<file path="src/rtl/ldm_stm_sequencer.sv">
// Multi-register LDM/STM/PUSH/POP sequencer: walks a register list low-to-high, does one
// word access per register through register_file and data memory, then optionally writes back the base.
module ldm_stm_sequencer #(
  parameter int MEM_WAIT_MAX = 16
) (
  input  logic        clk,
  input  logic        rst,
  input  logic        start,
  input  logic        is_load,
  input  logic        dec_before,
  input  logic        writeback,
  input  logic [3:0]  base_reg,
  input  logic [31:0] base_addr,
  input  logic [15:0] reg_list,
  input  logic [31:0] pc_value,
  output logic [3:0]  rf_read_addr,
  input  logic [31:0] rf_read_data,
  output logic [3:0]  rf_write_addr,
  output logic [31:0] rf_write_data,
  output logic        rf_write_en,
  output logic        mem_req,
  output logic        mem_we,
  output logic [31:0] mem_addr,
  output logic [31:0] mem_wdata,
  input  logic [31:0] mem_rdata,
  input  logic        mem_ready,
  output logic        pc_load_valid,
  output logic [31:0] pc_load_value,
  output logic        busy,
  output logic        done,
  output logic        bus_err,
  output logic [1:0]  dbg_state
);

  typedef enum logic [1:0] {
    S_IDLE = 2'd0,
    S_XFER = 2'd1,
    S_WB   = 2'd2,
    S_DONE = 2'd3
  } state_t;

  localparam int WDW = (MEM_WAIT_MAX > 0) ? $clog2(MEM_WAIT_MAX + 1) : 1;

  state_t        state_q, state_d;
  logic [15:0]   list_q, list_d;
  logic          load_q, load_d;
  logic          wb_q, wb_d;
  logic [3:0]    base_q, base_d;
  logic [31:0]   final_q, final_d;
  logic [31:0]   pcst_q, pcst_d;
  logic          req_q, req_d;
  logic          we_q, we_d;
  logic [31:0]   addr_q, addr_d;
  logic [WDW-1:0] wdog_q, wdog_d;
  logic          pcv_q, pcv_d;
  logic [31:0]   pcval_q, pcval_d;
  logic          err_q, err_d;

  logic [4:0]    cnt;
  logic [31:0]   span;
  logic [31:0]   start_addr;
  logic [31:0]   final_addr;
  logic [3:0]    idx;
  logic [15:0]   list_rest;
  logic          accept;
  logic          wait_cyc;
  logic          wd_expire;

  // Address window from the launch-time list size.
  always_comb begin
    cnt = '0;
    for (int i = 0; i < 16; i++) begin
      cnt = cnt + {4'd0, reg_list[i]};
    end
    span       = {25'd0, cnt, 2'b00};
    start_addr = dec_before ? (base_addr - span) : base_addr;
    final_addr = dec_before ? start_addr : (base_addr + span);
  end

  always_comb begin
    idx = '0;
    for (int i = 15; i >= 0; i--) begin
      if (list_q[i]) idx = 4'(i);
    end
  end

  // Memory handshake: mem_req/mem_addr/mem_we/mem_wdata stay put until the
  // edge where mem_req & mem_ready are both high; that edge completes the transfer.
  assign list_rest = list_q & (list_q - 16'd1);
  assign accept    = req_q & mem_ready;
  assign wait_cyc  = req_q & ~mem_ready;
  assign wd_expire = (MEM_WAIT_MAX != 0) && wait_cyc && (wdog_q == WDW'(MEM_WAIT_MAX));

  always_comb begin
    state_d = state_q;
    list_d  = list_q;
    load_d  = load_q;
    wb_d    = wb_q;
    base_d  = base_q;
    final_d = final_q;
    pcst_d  = pcst_q;
    req_d   = req_q;
    we_d    = we_q;
    addr_d  = addr_q;
    wdog_d  = wdog_q;
    pcv_d   = 1'b0;
    pcval_d = pcval_q;
    err_d   = 1'b0;
    case (state_q)
      S_IDLE: begin
        if (start) begin
          list_d  = reg_list;
          load_d  = is_load;
          wb_d    = writeback & ~(is_load & reg_list[base_reg]);
          base_d  = base_reg;
          final_d = final_addr;
          pcst_d  = pc_value;
          wdog_d  = '0;
          if (reg_list != 16'd0) begin
            state_d = S_XFER;
            req_d   = 1'b1;
            we_d    = ~is_load;
            addr_d  = start_addr;
          end else begin
            state_d = S_DONE;
          end
        end
      end
      S_XFER: begin
        if (accept) begin
          list_d = list_rest;
          wdog_d = '0;
          if (load_q && (idx == 4'd15)) begin
            pcv_d   = 1'b1;
            pcval_d = {mem_rdata[31:1], 1'b0};
          end
          if (list_rest != 16'd0) begin
            addr_d = addr_q + 32'd4;
          end else begin
            req_d   = 1'b0;
            we_d    = 1'b0;
            state_d = wb_q ? S_WB : S_DONE;
          end
        end else if (wd_expire) begin
          req_d   = 1'b0;
          we_d    = 1'b0;
          list_d  = '0;
          err_d   = 1'b1;
          state_d = S_DONE;
        end else if (wait_cyc && (MEM_WAIT_MAX != 0)) begin
          wdog_d = wdog_q + WDW'(1);
        end
      end
      S_WB:    state_d = S_DONE;
      S_DONE:  state_d = S_IDLE;
      default: state_d = S_IDLE;
    endcase
  end

  always_ff @(posedge clk or posedge rst) begin
    if (rst) begin
      state_q <= S_IDLE;
      list_q  <= '0;
      load_q  <= 1'b0;
      wb_q    <= 1'b0;
      base_q  <= '0;
      final_q <= '0;
      pcst_q  <= '0;
      req_q   <= 1'b0;
      we_q    <= 1'b0;
      addr_q  <= '0;
      wdog_q  <= '0;
      pcv_q   <= 1'b0;
      pcval_q <= '0;
      err_q   <= 1'b0;
    end else begin
      state_q <= state_d;
      list_q  <= list_d;
      load_q  <= load_d;
      wb_q    <= wb_d;
      base_q  <= base_d;
      final_q <= final_d;
      pcst_q  <= pcst_d;
      req_q   <= req_d;
      we_q    <= we_d;
      addr_q  <= addr_d;
      wdog_q  <= wdog_d;
      pcv_q   <= pcv_d;
      pcval_q <= pcval_d;
      err_q   <= err_d;
    end
  end

  // Load data goes straight through so register_file captures it on the accept edge.
  always_comb begin
    rf_write_en   = 1'b0;
    rf_write_addr = '0;
    rf_write_data = '0;
    if ((state_q == S_XFER) && accept && load_q && (idx != 4'd15)) begin
      rf_write_en   = 1'b1;
      rf_write_addr = idx;
      rf_write_data = mem_rdata;
    end else if (state_q == S_WB) begin
      rf_write_en   = 1'b1;
      rf_write_addr = base_q;
      rf_write_data = final_q;
    end
  end

  assign rf_read_addr  = idx;
  assign mem_req       = req_q;
  assign mem_we        = we_q;
  assign mem_addr      = addr_q;
  assign mem_wdata     = (req_q && we_q) ? ((idx == 4'd15) ? pcst_q : rf_read_data) : 32'd0;
  assign pc_load_valid = pcv_q;
  assign pc_load_value = pcval_q;
  assign busy          = (state_q != S_IDLE);
  assign done          = (state_q == S_DONE);
  assign bus_err       = err_q;
  assign dbg_state     = state_q;

endmodule

</file>
<file path="config.mk">
export PLATFORM = asap7
export DESIGN_NAME = ldm_stm_sequencer
export DESIGN_NICKNAME = d
export VERILOG_FILES = /design/src/rtl/ldm_stm_sequencer.sv
export SDC_FILE = /design/constraint.sdc
export NUM_CORES = 1
export LEC_CHECK = 0
export ABC_AREA = 0
export BUFFER_PORTS_ARGS = -buffer_cell BUFx2_ASAP7_75t_R
export CORE_UTILIZATION = 46
export CORNER = TC
export CTS_BUF_LIST = BUFx8_ASAP7_75t_R
export CTS_CLUSTER_DIAMETER = 40
export DETAILED_ROUTE_END_ITERATION = 10
export PLACE_DENSITY = 0.79
export REMOVE_ABC_BUFFERS = 1
export SLEW_MARGIN = 40
export SYNTH_ARGS = -nofsm -noshare
export SYNTH_HDL_FRONTEND = slang
export SYNTH_SLANG_ARGS = --single-unit
</file>
<file path="constraint.sdc">
# times in ps, capacitances in fF
create_clock -name clk -period 1400 [get_ports clk]
set_clock_uncertainty 20 [all_clocks]
set_input_delay 140 -clock clk [delete_from_list [all_inputs] [get_ports clk]]
set_output_delay 140 -clock clk [all_outputs]
set_load 1 [all_outputs]
</file>
==> qor.json, run 1 <==
{
  "combinationalPowerShare": 0.576,
  "yosys_warnings": 1,
  "critical_path.max_fanout": 7,
  "layout_worst_path_cycle_share": 0.760,
  "power.switching_fraction": 0.420,
  "most_crowded_layer_after_global_routing": "M2",
  "drt-pass1-iter-count": 4,
  "synth-async-reset-ratio": 1.00,
  "synth_cell_types": 38,
  "cp_num_buf_inv": 6,
  "postSynth.topFlopCell": "DFFASRHQNx1",
  "dr.first_iter.drc_count": 389,
  "critical_path.top_delay_family": "adder cells",
  "run_status": "completed",
  "grt_use_m4": 0.0344,
  "mappedNetlistArea_um2": 170,
  "detailedPlacementHpwl_um": 3400,
  "die_y_um": 21.2,
  "globalRoute.totalOverflow": 0,
  "postSynthCellCount": 1341,
  "finalMaxSlewViolations": 0,
  "crit_path_end_kind": "register",
  "rsz0062_at_grt": "false",
  "initial_core_util": 0.470,
  "finalWeightedCongestion": 0.594,
  "detail_route_antenna_nets": 0,
  "max-vdd-ir-drop_mv": 1.57,
  "fin_ws_ps": 336,
  "htreeDepth": 4,
  "power_switching_uw": 362,
  "reg2reg_slack_ps": 777,
  "cts.repair_timing.setup_buffer_count": 0,
  "crit_slowest_cell": "FAx1",
  "max_slew.worst_pin.slew_ps": 188,
  "placed_cells_incl_taps": 1863,
  "finish.instance_area_um2": 204,
  "critical-path-max-stage-delay_ps": 101,
  "numCtsBuffers": 17,
  "worstPathArrival_ps": 1083,
  "p_per_area_mw_per_mm2": 4210,
  "max-slew-margin-rel": 0.411,
  "via_count_of_the_first_global_routing_pass": 12500,
  "synth.top_cell.area_share": 0.356,
  "cp-start-kind": "input pin",
  "leakagePower_nw": 163,
  "setup_viol_count_final": 0,
  "critical_path_stages": 22,
  "routedWlPerCell_um": 2.32,
  "port-buffer-count": 298,
  "post_layout_nonfiller_instances": 1897,
  "synth_top_cells_by_area": "DFFASRHQNx1 36%, OA21x2 8.3%, AO21x1 6.0%",
  "holdBufCountCts": 0,
  "clock.fmax_mhz": 940,
  "hold_class": "reg -> reg",
  "cts.sinks": 160,
  "crit_path_frequent_cell": "FAx1",
  "yosysSeqAreaShare": 0.356,
  "grt_util_all_layers": 0.114,
  "clk_pin_slew_ps": 18,
  "timing.hold.ws_ps": 37.3,
  "final_period_minus_worst_setup_slack_ps": 1064,
  "areaGrowthSynthToFinish_pct": 20.0,
  "flip_flop_and_latch_count_after_synthesis": 160,
  "pin_count": 300,
  "root_buffer": "BUFx8",
  "cts_buffer_depth": 2,
  "die_w_um": 21.2,
  "drv_cap": 0,
  "final_util": 0.564,
  "post_cts.resized_instances": 0,
  "post_dp_cell_area_um2": 199,
  "internal_power_uw": 499,
  "final_layout_size_suffix_gt1_frac": 0.389,
  "route.vias.total": 14100,
  "crit_path_cell_chain": "BUFx2 -> FAx1 -> FAx1 -> INVx1 -> FAx1 -> INVx1 -> FAx1 -> NAND2x1 -> INVx1 -> FAx1 -> FAx1 -> FAx1 -> FAx1 -> INVx1 -> MAJx2 -> INVx1 -> AND4x1 -> AND3x1 -> AND5x1 -> XNOR2x2 -> OA211x2 -> OAI21x1",
  "grt_start_max_net_pins": 88,
  "report.power.total_uw": 860,
  "timing.final.hold_violations": 0,
  "gr-usage-m2": 0.268,
  "setup_tns_ps": 0,
  "m3_layer_usage_reported_by_global_route": 0.217,
  "critical_path_required_ps": 1420,
  "coreArea_um2": 362,
  "post-synth-top-area-cell": "DFFASRHQNx1",
  "clkPwrFrac": 0.116,
  "worst_hold_path.num_cells": 1,
  "grt_pass1_wl_um": 6680,
  "worstSkewPairLatency_ps": 65,
  "critical_path_class": "in -> reg",
  "reg2regPathDepth": 10,
  "std_cell_rows": 70,
  "tritoncts": "built",
  "post_synth.cell_area_avg_um2": 0.127,
  "antenna_cells": 0,
  "die_area_um2": 451,
  "remaining_drcs": 0,
  "total_wirelength_um": 4390,
  "place_ws_ps": 272,
  "finish.net_count": 1914,
  "routed_via_density": 7.42,
  "register_share_of_total_power": 0.307
}
cells by family (layout without fill, tap and decap cells):
logic type,after synthesis,after routing,share of synthesized area
simple gates,421,421,0.225
xor+xnor,57,57,0.0537
flops,160,160,0.356
other cells,2,161,0.000514
compound gates,412,412,0.257
fa+ha+maj,22,22,0.0230
buf+inv,267,524,0.0846
placed cells by master (no fill, tap or decap), types with 14 or more instances in the layout:
cell type / synthesis / routed
BUFx2: 93 / 298
INVx1: 173 / 174
DFFASRHQNx1: 160 / 160
TIEHIx1: 1 / 160
OA21x2: 138 / 138
AO21x1: 117 / 117
NAND2x1: 109 / 109
NOR2x1: 77 / 77
AND2x2: 63 / 63
AO32x1: 57 / 57
XNOR2x2: 46 / 46
OR3x1: 43 / 43
AND3x1: 35 / 35
OR2x2: 32 / 32
OAI21x1: 31 / 31
OA211x2: 25 / 25
OR4x1: 19 / 19
BUFx8: 0 / 19
AOI21x1: 16 / 16
OR5x1: 15 / 15
AND4x1: 15 / 15
FAx1: 14 / 14
path summary, 6_finish.rpt:
kind,from,to
max,reg_list[1],final_q[30]$_DFFE_PP0P_
min,final_q[30]$_DFFE_PP0P_,final_q[30]$_DFFE_PP0P_
max reg2reg,dbg_state[0]$_DFFE_PP0P_,pc_load_value[31]$_DFFE_PP0P_
min in group asynchronous,rst,pcst_q[30]$_DFFE_PP0P_
min reg2reg,final_q[30]$_DFFE_PP0P_,final_q[30]$_DFFE_PP0P_
max in group asynchronous,rst,mem_addr[19]$_DFFE_PP0P_
power by group through the flow:
stage / sequential [mW] / combinational, mW / clock (mW)
2_1_floorplan: 0.261 / 0.399 / 0
3_3_place_gp: 0.265 / 0.476 / 0
3_5_place_dp: 0.267 / 0.489 / 0
4_1_cts: 0.264 / 0.490 / 0.101
5_1_grt: 0.268 / 0.519 / 0.105
6_report: 0.264 / 0.496 / 0.100
state kept, by name, summed over array words and instances, names as in the netlist:
name           count
final_q           32
base_q             4
mem_we             1
pc_load_value     31
pcst_q            32
load_q             1
mem_req            1
list_q            16
bus_err            1
wb_q               1
pc_load_valid      1
dbg_state          2
wdog_q             5
mem_addr          32
final cells by class:
cell class,count,area [um^2]
clock buffers,19,3.32
clock inverters,12,0.846
fillers,1918,158
inverters,174,7.67
multi-input cells,912,95.1
flip-flops and latches,160,60.7
well taps,140,4.08
tie cells,161,7.04
repair buffers,319,25.6
Yosys cell counts (all sizes together) (25+ instances only):
master / count
AO21: 117
OA211: 25
AO32: 57
OR2: 32
XNOR2: 46
OA21: 138
INV: 174
AND3: 35
NOR2: 77
OR3: 43
AND2: 63
DFFASRHQN: 160
OAI21: 31
NAND2: 109
BUF: 93
worst register-to-register path, stage by stage, from the launching register on:
cell and delay [ps]:
DFFASRHQNx1 91, INVx2 25, AND2x2 72, NAND2x1 112, NOR2x1 29, BUFx3 48, NAND3x1 65, BUFx3 40
BUFx16f 26, BUFx16f 41, OA21x2 36
layer usage:
layer  vias up  wire, um
M1        5207         -
M2        7579      1530
M3        1080      2040
M4         211       574
M5           2       248
M6           2         0
M7           -         3
No activity file was read; power rests on OpenSTA's default activity.
==> run 2, diff against run 1 <==
--- a/config.mk
+++ b/config.mk
@@ -12,7 +12,7 @@
 export CTS_BUF_LIST = BUFx8_ASAP7_75t_R
 export CTS_CLUSTER_DIAMETER = 40
 export DETAILED_ROUTE_END_ITERATION = 10
-export PLACE_DENSITY = 0.79
+export PLACE_DENSITY = 0.81
 export REMOVE_ABC_BUFFERS = 1
 export SLEW_MARGIN = 40
 export SYNTH_ARGS = -nofsm -noshare
==> constraint.sdc (replaced) <==
# times in ps, capacitances in fF
create_clock -name clk -period 968 [get_ports clk]
set_clock_uncertainty 20 [all_clocks]
set_input_delay 96.8 -clock clk [delete_from_list [all_inputs] [get_ports clk]]
set_output_delay 96.8 -clock clk [all_outputs]
set_load 1 [all_outputs]
==> qor.json, run 2 (same netlist as run 1, synthesis figures left out) <==
{
  "run_status": "completed",
  "setup_viol_count_final": {"value": 0, "change": "unchanged"},
  "most-common-layout-cells": "298 x BUFx2, 174 x INVx1, 160 x DFFASRHQNx1, 160 x TIEHIx1, 138 x OA21x2",
  "grt_pass1_wl": {"value": 6730, "unit": "um", "change": "+0.69%"},
  "initial_core_util": {"value": 0.470, "change": "unchanged"},
  "crit_slowest_cell": "FAx1",
  "worstPathArrival": {"value": 954, "unit": "ps", "change": "-129 ps"},
  "globalRoute.totalOverflow": {"value": 0, "change": "unchanged"},
  "areaGrowthSynthToFinish_pct": 20.6,
  "grt_util_all_layers": {"value": 0.114, "change": "about the same"},
  "final_layout_size_suffix_gt1_frac": {"value": 0.395, "change": "+0.00586"},
  "timing.hold.ws": {"value": 28.6, "unit": "ps", "change": "-8.67 ps"},
  "internal_power": {"value": 739, "unit": "uW", "change": "+48%"},
  "post_cts.resized_instances": {"value": 0, "change": "unchanged"},
  "finalWeightedCongestion": {"value": 0.589, "change": "-0.89%"},
  "std_cell_rows": {"value": 70, "change": "unchanged"},
  "cts_buffer_depth": {"value": 2, "change": "unchanged"},
  "holdBufCountCts": {"value": 0, "change": "unchanged"},
  "cts.sinks": {"value": 160, "change": "unchanged"},
  "routedWlPerCell": {"value": 2.27, "unit": "um", "change": "-1.7%"},
  "critical-path-max-stage-delay": {"value": 97, "unit": "ps", "change": "-4 ps"},
  "htreeDepth": {"value": 4, "change": "unchanged"},
  "worstSkewPairLatency": {"value": 65, "unit": "ps", "change": "about the same"},
  "p_per_area": {"value": 6170, "unit": "mW/mm^2", "change": "+47%"},
  "die_area": {"value": 451, "unit": "um^2", "change": "unchanged"},
  "tritoncts": "built",
  "finalMaxSlewViolations": {"value": 0, "change": "unchanged"},
  "placed_cells_incl_taps": {"value": 1879, "change": "+0.86%"},
  "root_buffer": "BUFx8",
  "mostFrequentLayoutCell": "BUFx2",
  "critical_path.max_fanout": {"value": 7, "change": "unchanged"},
  "rsz0062_at_grt": "false",
  "register_share_of_total_power": {"value": 0.302, "change": "-0.005"},
  "cp-start-kind": "input pin",
  "clk_pin_slew": {"value": 17, "unit": "ps", "change": "about the same"},
  "max-slew-margin-rel": {"value": 0.424, "change": "+0.0130"},
  "post_layout_nonfiller_instances": {"value": 1914, "change": "+0.90%"},
  "critical_path.top_delay_family": "adder cells",
  "final_period_minus_worst_setup_slack_ps": 933,
  "port-buffer-count": {"value": 298, "change": "unchanged"},
  "antenna_cells": {"value": 0, "change": "unchanged"},
  "critical_path_class": "in -> reg",
  "grt_start_max_net_pins": {"value": 110, "change": "+25%"},
  "pin_count": {"value": 300, "change": "unchanged"},
  "reg2reg_slack": {"value": 356, "unit": "ps", "change": "-421 ps"},
  "hold_class": "in -> reg",
  "cts.repair_timing.setup_buffer_count": {"value": 0, "change": "unchanged"},
  "critical_path_required": {"value": 989, "unit": "ps", "change": "-431 ps"},
  "crit_path_cell_chain": "BUFx2 -> FAx1 -> FAx1 -> INVx1 -> FAx1 -> INVx1 -> FAx1 -> NAND2x1 -> INVx1 -> FAx1 -> XNOR2x2 -> XNOR2x2 -> INVx1 -> FAx1 -> FAx1 -> INVx1 -> MAJx2 -> INVx1 -> AND4x1 -> AND3x1 -> AND5x1 -> XNOR2x2 -> OA211x2 -> OAI21x1",
  "clock.fmax_mhz": 1070,
  "power.switching_fraction": {"value": 0.416, "change": "-0.00394"},
  "reg2reg_to": "pc_load_value[31]$_DFFE_PP0P_",
  "clkPwrFrac": {"value": 0.117, "change": "about the same"},
  "hold_path.startpoint": "is_load",
  "cp_num_buf_inv": {"value": 7, "change": "+1"},
  "crit_start": "reg_list[1]",
  "routed_via_density": {"value": 7.48, "change": "+0.78%"},
  "dr.first_iter.drc_count": {"value": 406, "change": "+4.4%"},
  "drv_cap": {"value": 0, "change": "unchanged"},
  "combinationalPowerShare": {"value": 0.582, "change": "+0.006"},
  "leakagePower": {"value": 162, "unit": "nW", "change": "-0.67%"},
  "coreArea": {"value": 362, "unit": "um^2", "change": "unchanged"},
  "layout_worst_path_cycle_share": 0.964,
  "route.vias.total": {"value": 14300, "change": "+1.7%"},
  "remaining_drcs": {"value": 0, "change": "unchanged"},
  "crit_path_end_kind": "register",
  "max-vdd-ir-drop": {"value": 3.19, "unit": "mV", "change": "+100%"},
  "detail_route_antenna_nets": {"value": 0, "change": "unchanged"},
  "total_wirelength": {"value": 4350, "unit": "um", "change": "-0.87%"},
  "drt-pass1-iter-count": {"value": 4, "change": "unchanged"},
  "multi_input_area": {"value": 95.1, "unit": "um^2", "change": "unchanged"},
  "crit_path_frequent_cell": "FAx1",
  "fill_cells": {"value": 1949, "change": "+1.6%"},
  "numCtsBuffers": {"value": 17, "change": "unchanged"},
  "critical_path_stages": {"value": 24, "change": "+9.1%"},
  "die_y": {"value": 21.2, "unit": "um", "change": "unchanged"},
  "critical_path.endpoint": "final_q[30]$_DFFE_PP0P_",
  "via_count_of_the_first_global_routing_pass": {"value": 12900, "change": "+3.1%"},
  "detailedPlacementHpwl": {"value": 3320, "unit": "um", "change": "-2.3%"},
  "finish.net_count": {"value": 1931, "change": "+0.89%"},
  "timing.final.hold_violations": {"value": 0, "change": "unchanged"},
  "reg2regPathDepth": {"value": 8, "change": "-2"},
  "max_slew.worst_pin.slew": {"value": 184, "unit": "ps", "change": "-4.16 ps"},
  "power_switching": {"value": 528, "unit": "uW", "change": "+46%"},
  "area.sequential": {"value": 60.7, "unit": "um^2", "change": "unchanged"},
  "regToRegStartpoint": "dbg_state[0]$_DFFE_PP0P_",
  "die_w": {"value": 21.2, "unit": "um", "change": "unchanged"}
}
run 2: cell types whose count changed in the layout (fill, tap and decap cells not counted):
cell,change
BUFx16f,-5
BUFx3,+22
BUFx4,-1
BUFx12f,-1
INVx5,+1
BUFx8,+1
BUFx24,+2
INVx3,-2
run 2: power groups by stage:
stage                     registers (mW)  clock network (mW)  logic, mW
after floorplan                    0.377                   0      0.577
after global placement             0.384                   0      0.704
after detailed placement           0.386                   0      0.720
after CTS                          0.382               0.150      0.722
after global routing               0.388               0.155      0.769
final                              0.382               0.148      0.737
run 2: how the worst min path moves through the flow:
stage               slack [ps]  depth (start not counted)                 endpoint
floorplan                   35                          1  final_q[19]$_DFFE_PP0P_
global placement            37                          1  final_q[30]$_DFFE_PP0P_
detailed placement          38                          1  final_q[30]$_DFFE_PP0P_
CTS                         26                          2       mem_we$_DFFE_PP0P_
global route                26                          2       mem_we$_DFFE_PP0P_
finish                      29                          2       mem_we$_DFFE_PP0P_
run 2: layout make-up:
class | count | share of cell area
multi-input combinational | 912 | 0.463
sequential | 160 | 0.295
timing repair buffer | 336 | 0.129
inverter | 174 | 0.0374
tie | 161 | 0.0343
tap | 140 | 0.0199
clock buffer | 20 | 0.0170
clock inverter | 11 | 0.00391
run 2: through the flow:
stage | setup WS [ps] | TNS (ps) | cell area [um^2] | util | total power [mW]
2_1_floorplan | -13.8 | -13.8 | 170 | - | 0.955
3_3_place_gp | -39.8 | -80.8 | 199 | 0.549 | 1.09
3_5_place_dp | -49.6 | -301 | 200 | 0.551 | 1.11
4_1_cts | 18.5 | 0 | 204 | 0.563 | 1.25
5_1_grt | 5.41 | 0 | 205 | 0.567 | 1.31
6_report | 34.6 | 0 | 205 | 0.567 | 1.27
run 2: metal layers:
| metal | wire length [um] | track usage | share of wire |
|---|---|---|---|
| M6 | 0 | 0 | 0 |
| M7 | 0 | 0 | 0 |
| M3 | 1980 | 0.212 | 0.45 |
| M5 | 266 | 0.0449 | 0.061 |
| M2 | 1550 | 0.272 | 0.36 |
| M4 | 557 | 0.0339 | 0.13 |
==> run 3, diff against run 2 <==
--- a/config.mk
+++ b/config.mk
@@ -5,14 +5,15 @@
 export SDC_FILE = /design/constraint.sdc
 export NUM_CORES = 1
 export LEC_CHECK = 0
-export ABC_AREA = 0
 export BUFFER_PORTS_ARGS = -buffer_cell BUFx2_ASAP7_75t_R
-export CORE_UTILIZATION = 46
+export CELL_PAD_IN_SITES_DETAIL_PLACEMENT = 0
+export CELL_PAD_IN_SITES_GLOBAL_PLACEMENT = 1
+export CORE_UTILIZATION = 40
 export CORNER = TC
 export CTS_BUF_LIST = BUFx8_ASAP7_75t_R
 export CTS_CLUSTER_DIAMETER = 40
 export DETAILED_ROUTE_END_ITERATION = 10
-export PLACE_DENSITY = 0.81
+export PLACE_DENSITY = 0.88
 export REMOVE_ABC_BUFFERS = 1
 export SLEW_MARGIN = 40
 export SYNTH_ARGS = -nofsm -noshare
==> constraint.sdc (replaced) <==
# times in ps, capacitances in fF
create_clock -name clk -period 968 [get_ports clk]
set_clock_uncertainty 20 [all_clocks]
set_input_delay 193.6 -clock clk [delete_from_list [all_inputs] [get_ports clk]]
set_output_delay 193.6 -clock clk [all_outputs]
set_load 1 [all_outputs]
==> qor.json, run 3 (same netlist as run 1, synthesis figures left out) <==
{
  "timing.final.hold_violations": {"value": 0, "change": "unchanged"},
  "areaGrowthSynthToFinish_pct": 23.0,
  "final_util": {"value": 0.496, "change": "-0.0707"},
  "crit_slowest_cell": "FAx1",
  "cts_buffer_depth": {"value": 2, "change": "unchanged"},
  "final_layout_size_suffix_gt1_frac": {"value": 0.409, "change": "+0.0143"},
  "worstPathArrival": {"value": 982, "unit": "ps", "change": "+28 ps"},
  "detailedPlacementHpwl": {"value": 3470, "unit": "um", "change": "+4.3%"},
  "setup_viol_count_final": {"value": 0, "change": "unchanged"},
  "die_y": {"value": 22.6, "unit": "um", "change": "+6.6%"},
  "die_w": {"value": 22.6, "unit": "um", "change": "+6.6%"},
  "critical_path.max_fanout": {"value": 2, "change": "-5"},
  "holdBufCountCts": {"value": 0, "change": "unchanged"},
  "cp-start-kind": "input pin",
  "rsz0062_at_grt": "true",
  "post_layout_nonfiller_instances": {"value": 1962, "change": "+2.5%"},
  "htreeDepth": {"value": 4, "change": "unchanged"},
  "route.m3.wl": {"value": 2050, "unit": "um", "change": "+3.8%"},
  "clock.fmax": {"value": 1050, "unit": "MHz", "change": "-2.3%"},
  "hold_class": "reg -> reg",
  "leakagePower": {"value": 169, "unit": "nW", "change": "+4.2%"},
  "pin_count": {"value": 300, "change": "unchanged"},
  "finalMaxSlewViolations": {"value": 0, "change": "unchanged"},
  "tritoncts": "built",
  "final_period_minus_worst_setup_slack": {"value": 956, "unit": "ps", "change": "+22.4 ps"},
  "detail_route_antenna_nets": {"value": 0, "change": "unchanged"},
  "mostFrequentLayoutCell": "BUFx2",
  "root_buffer": "BUFx8",
  "placed_cells_incl_taps": {"value": 1918, "change": "+2.1%"},
  "fill_cells": {"value": 2281, "change": "+17%"},
  "max_slew.worst_pin.slew": {"value": 180, "unit": "ps", "change": "-4.23 ps"},
  "antenna_cells": {"value": 0, "change": "unchanged"},
  "crit_path_frequent_cell": "FAx1",
  "globalRoute.totalOverflow": {"value": 0, "change": "unchanged"},
  "route.vias.total": {"value": 14300, "change": "-0.049%"},
  "std_cell_rows": {"value": 76, "change": "+8.6%"},
  "m4_length": {"value": 551, "unit": "um", "change": "-1.1%"},
  "critical_path_required": {"value": 994, "unit": "ps", "change": "+5 ps"},
  "coreArea": {"value": 422, "unit": "um^2", "change": "+17%"},
  "worstSkewPairLatency": {"value": 65, "unit": "ps", "change": "about the same"},
  "max-slew-margin-rel": {"value": 0.437, "change": "+0.0132"},
  "routedWlPerCell": {"value": 2.31, "unit": "um", "change": "+1.6%"},
  "initial_core_util": {"value": 0.403, "change": "-0.0666"},
  "grt_util_all_layers": {"value": 0.104, "change": "-0.0102"},
  "grt_pass1_wl": {"value": 6810, "unit": "um", "change": "+1.1%"},
  "max-vdd-ir-drop": {"value": 2.82, "unit": "mV", "change": "-12%"},
  "die_area": {"value": 512, "unit": "um^2", "change": "+14%"},
  "critical-path-max-stage-delay": {"value": 72, "unit": "ps", "change": "-25 ps"},
  "drv_cap": {"value": 0, "change": "unchanged"},
  "cts.sinks": {"value": 160, "change": "unchanged"},
  "layout_worst_path_cycle_share": {"value": 0.987, "change": "+0.0232"},
  "p_per_area": {"value": 6130, "unit": "mW/mm^2", "change": "-0.73%"},
  "crit_path_end_kind": "register",
  "grt_start_max_net_pins": {"value": 102, "change": "-7.3%"},
  "remaining_drcs": {"value": 0, "change": "unchanged"},
  "via_count_of_the_first_global_routing_pass": {"value": 12800, "change": "-0.82%"},
  "dr.first_iter.drc_count": {"value": 279, "change": "-31%"},
  "timing.hold.ws": {"value": 36.7, "unit": "ps", "change": "+8.03 ps"},
  "critical_path_class": "in -> reg",
  "most-common-layout-cells": "296 x BUFx2, 173 x INVx1, 160 x DFFASRHQNx1, 160 x TIEHIx1, 138 x OA21x2",
  "numCtsBuffers": {"value": 17, "change": "unchanged"},
  "drt-pass1-iter-count": {"value": 6, "change": "+2"},
  "clk_pin_slew": {"value": 19, "unit": "ps", "change": "about the same"},
  "finish.net_count": {"value": 1966, "change": "+1.8%"},
  "total_wirelength": {"value": 4530, "unit": "um", "change": "+4.1%"},
  "finalWeightedCongestion": {"value": 0.578, "change": "-1.9%"},
  "routed_via_density": {"value": 7.29, "change": "-2.5%"},
  "port-buffer-count": {"value": 298, "change": "unchanged"},
  "wl_m2": {"value": 1660, "unit": "um", "change": "+6.8%"},
  "run_status": "completed"
}
==> run 3: per-stage QoR <==
| step | cell area, um^2 | total power, mW | setup TNS [ps] | worst slack [ps] |
|---|---|---|---|---|
| 3_5_place_dp | 203 | 1.12 | -2679 | -105 |
| 6_report | 209 | 1.28 | 0 | 12.2 |
| 4_1_cts | 208 | 1.27 | 0 | 0.236 |
| 5_1_grt | 209 | 1.33 | -31.4 | -14.1 |
| 3_3_place_gp | 202 | 1.11 | -2164 | -94.9 |
| 2_1_floorplan | 170 | 0.955 | -2266 | -111 |
==> run 3: report_power, final <==
group	internal, mW	switching [mW]	total [mW]
registers	0.304	0.0774	0.382
logic	0.380	0.379	0.760
clock network	0.0673	0.0736	0.141
==> run 3: per-layer routing <==
layer  vias to the layer above  track usage
M1                        5315            -
M2                        7727        0.242
M3                        1059        0.197
M4                         206       0.0320
M5                           2       0.0417
M6                           2            0
M7                           -            0
==> run 3: path summary, 6_finish.rpt <==
path | startpoint | end | depth (start not counted) | slack, ps
worst max-delay path | reg_list[15] | final_q[28]$_DFFE_PP0P_ | 25 | 12
worst min-delay path | final_q[30]$_DFFE_PP0P_ | final_q[30]$_DFFE_PP0P_ | 1 | 37
worst max register to register | list_q[0]$_DFFE_PP0P_ | mem_addr[30]$_DFFE_PP0P_ | 10 | 391
worst min register to register | final_q[30]$_DFFE_PP0P_ | final_q[30]$_DFFE_PP0P_ | 1 | 37
max in group asynchronous | rst | list_q[14]$_DFFE_PP0P_ | 4 | 658
min in group asynchronous | rst | pcst_q[10]$_DFFE_PP0P_ | 2 | 127
==> run 3: cell type report <==
cell class,instances,area [um^2],share of cell area
Clock buffer,18,3.15,0.0150
Clock inverter,14,0.919,0.00439
Inverter,174,7.70,0.0368
Multi-Input combinational cell,913,95.5,0.456
Sequential cell,160,60.7,0.290
Tap cell,152,4.43,0.0212
Tie cell,161,7.04,0.0336
Timing Repair Buffer,370,30.0,0.143
==> run 3: timing repair <==
action	in CTS	in global routing
setup endpoints to repair	6	29
hold endpoints to repair	0	0
gates resized for setup	6	1
pin swaps	15	8
setup buffers	5	4
cloned	0	1
==> run 3: critical path, delay by kind of cell <==
kind | cells | cell delay (ps)
and+or+nand+nor | 4 | 99
AOI/OAI and AO/OA | 2 | 47
xor gates and xnor gates | 2 | 71
buffers and inverters | 9 | 175
adders and majority gates | 8 | 394
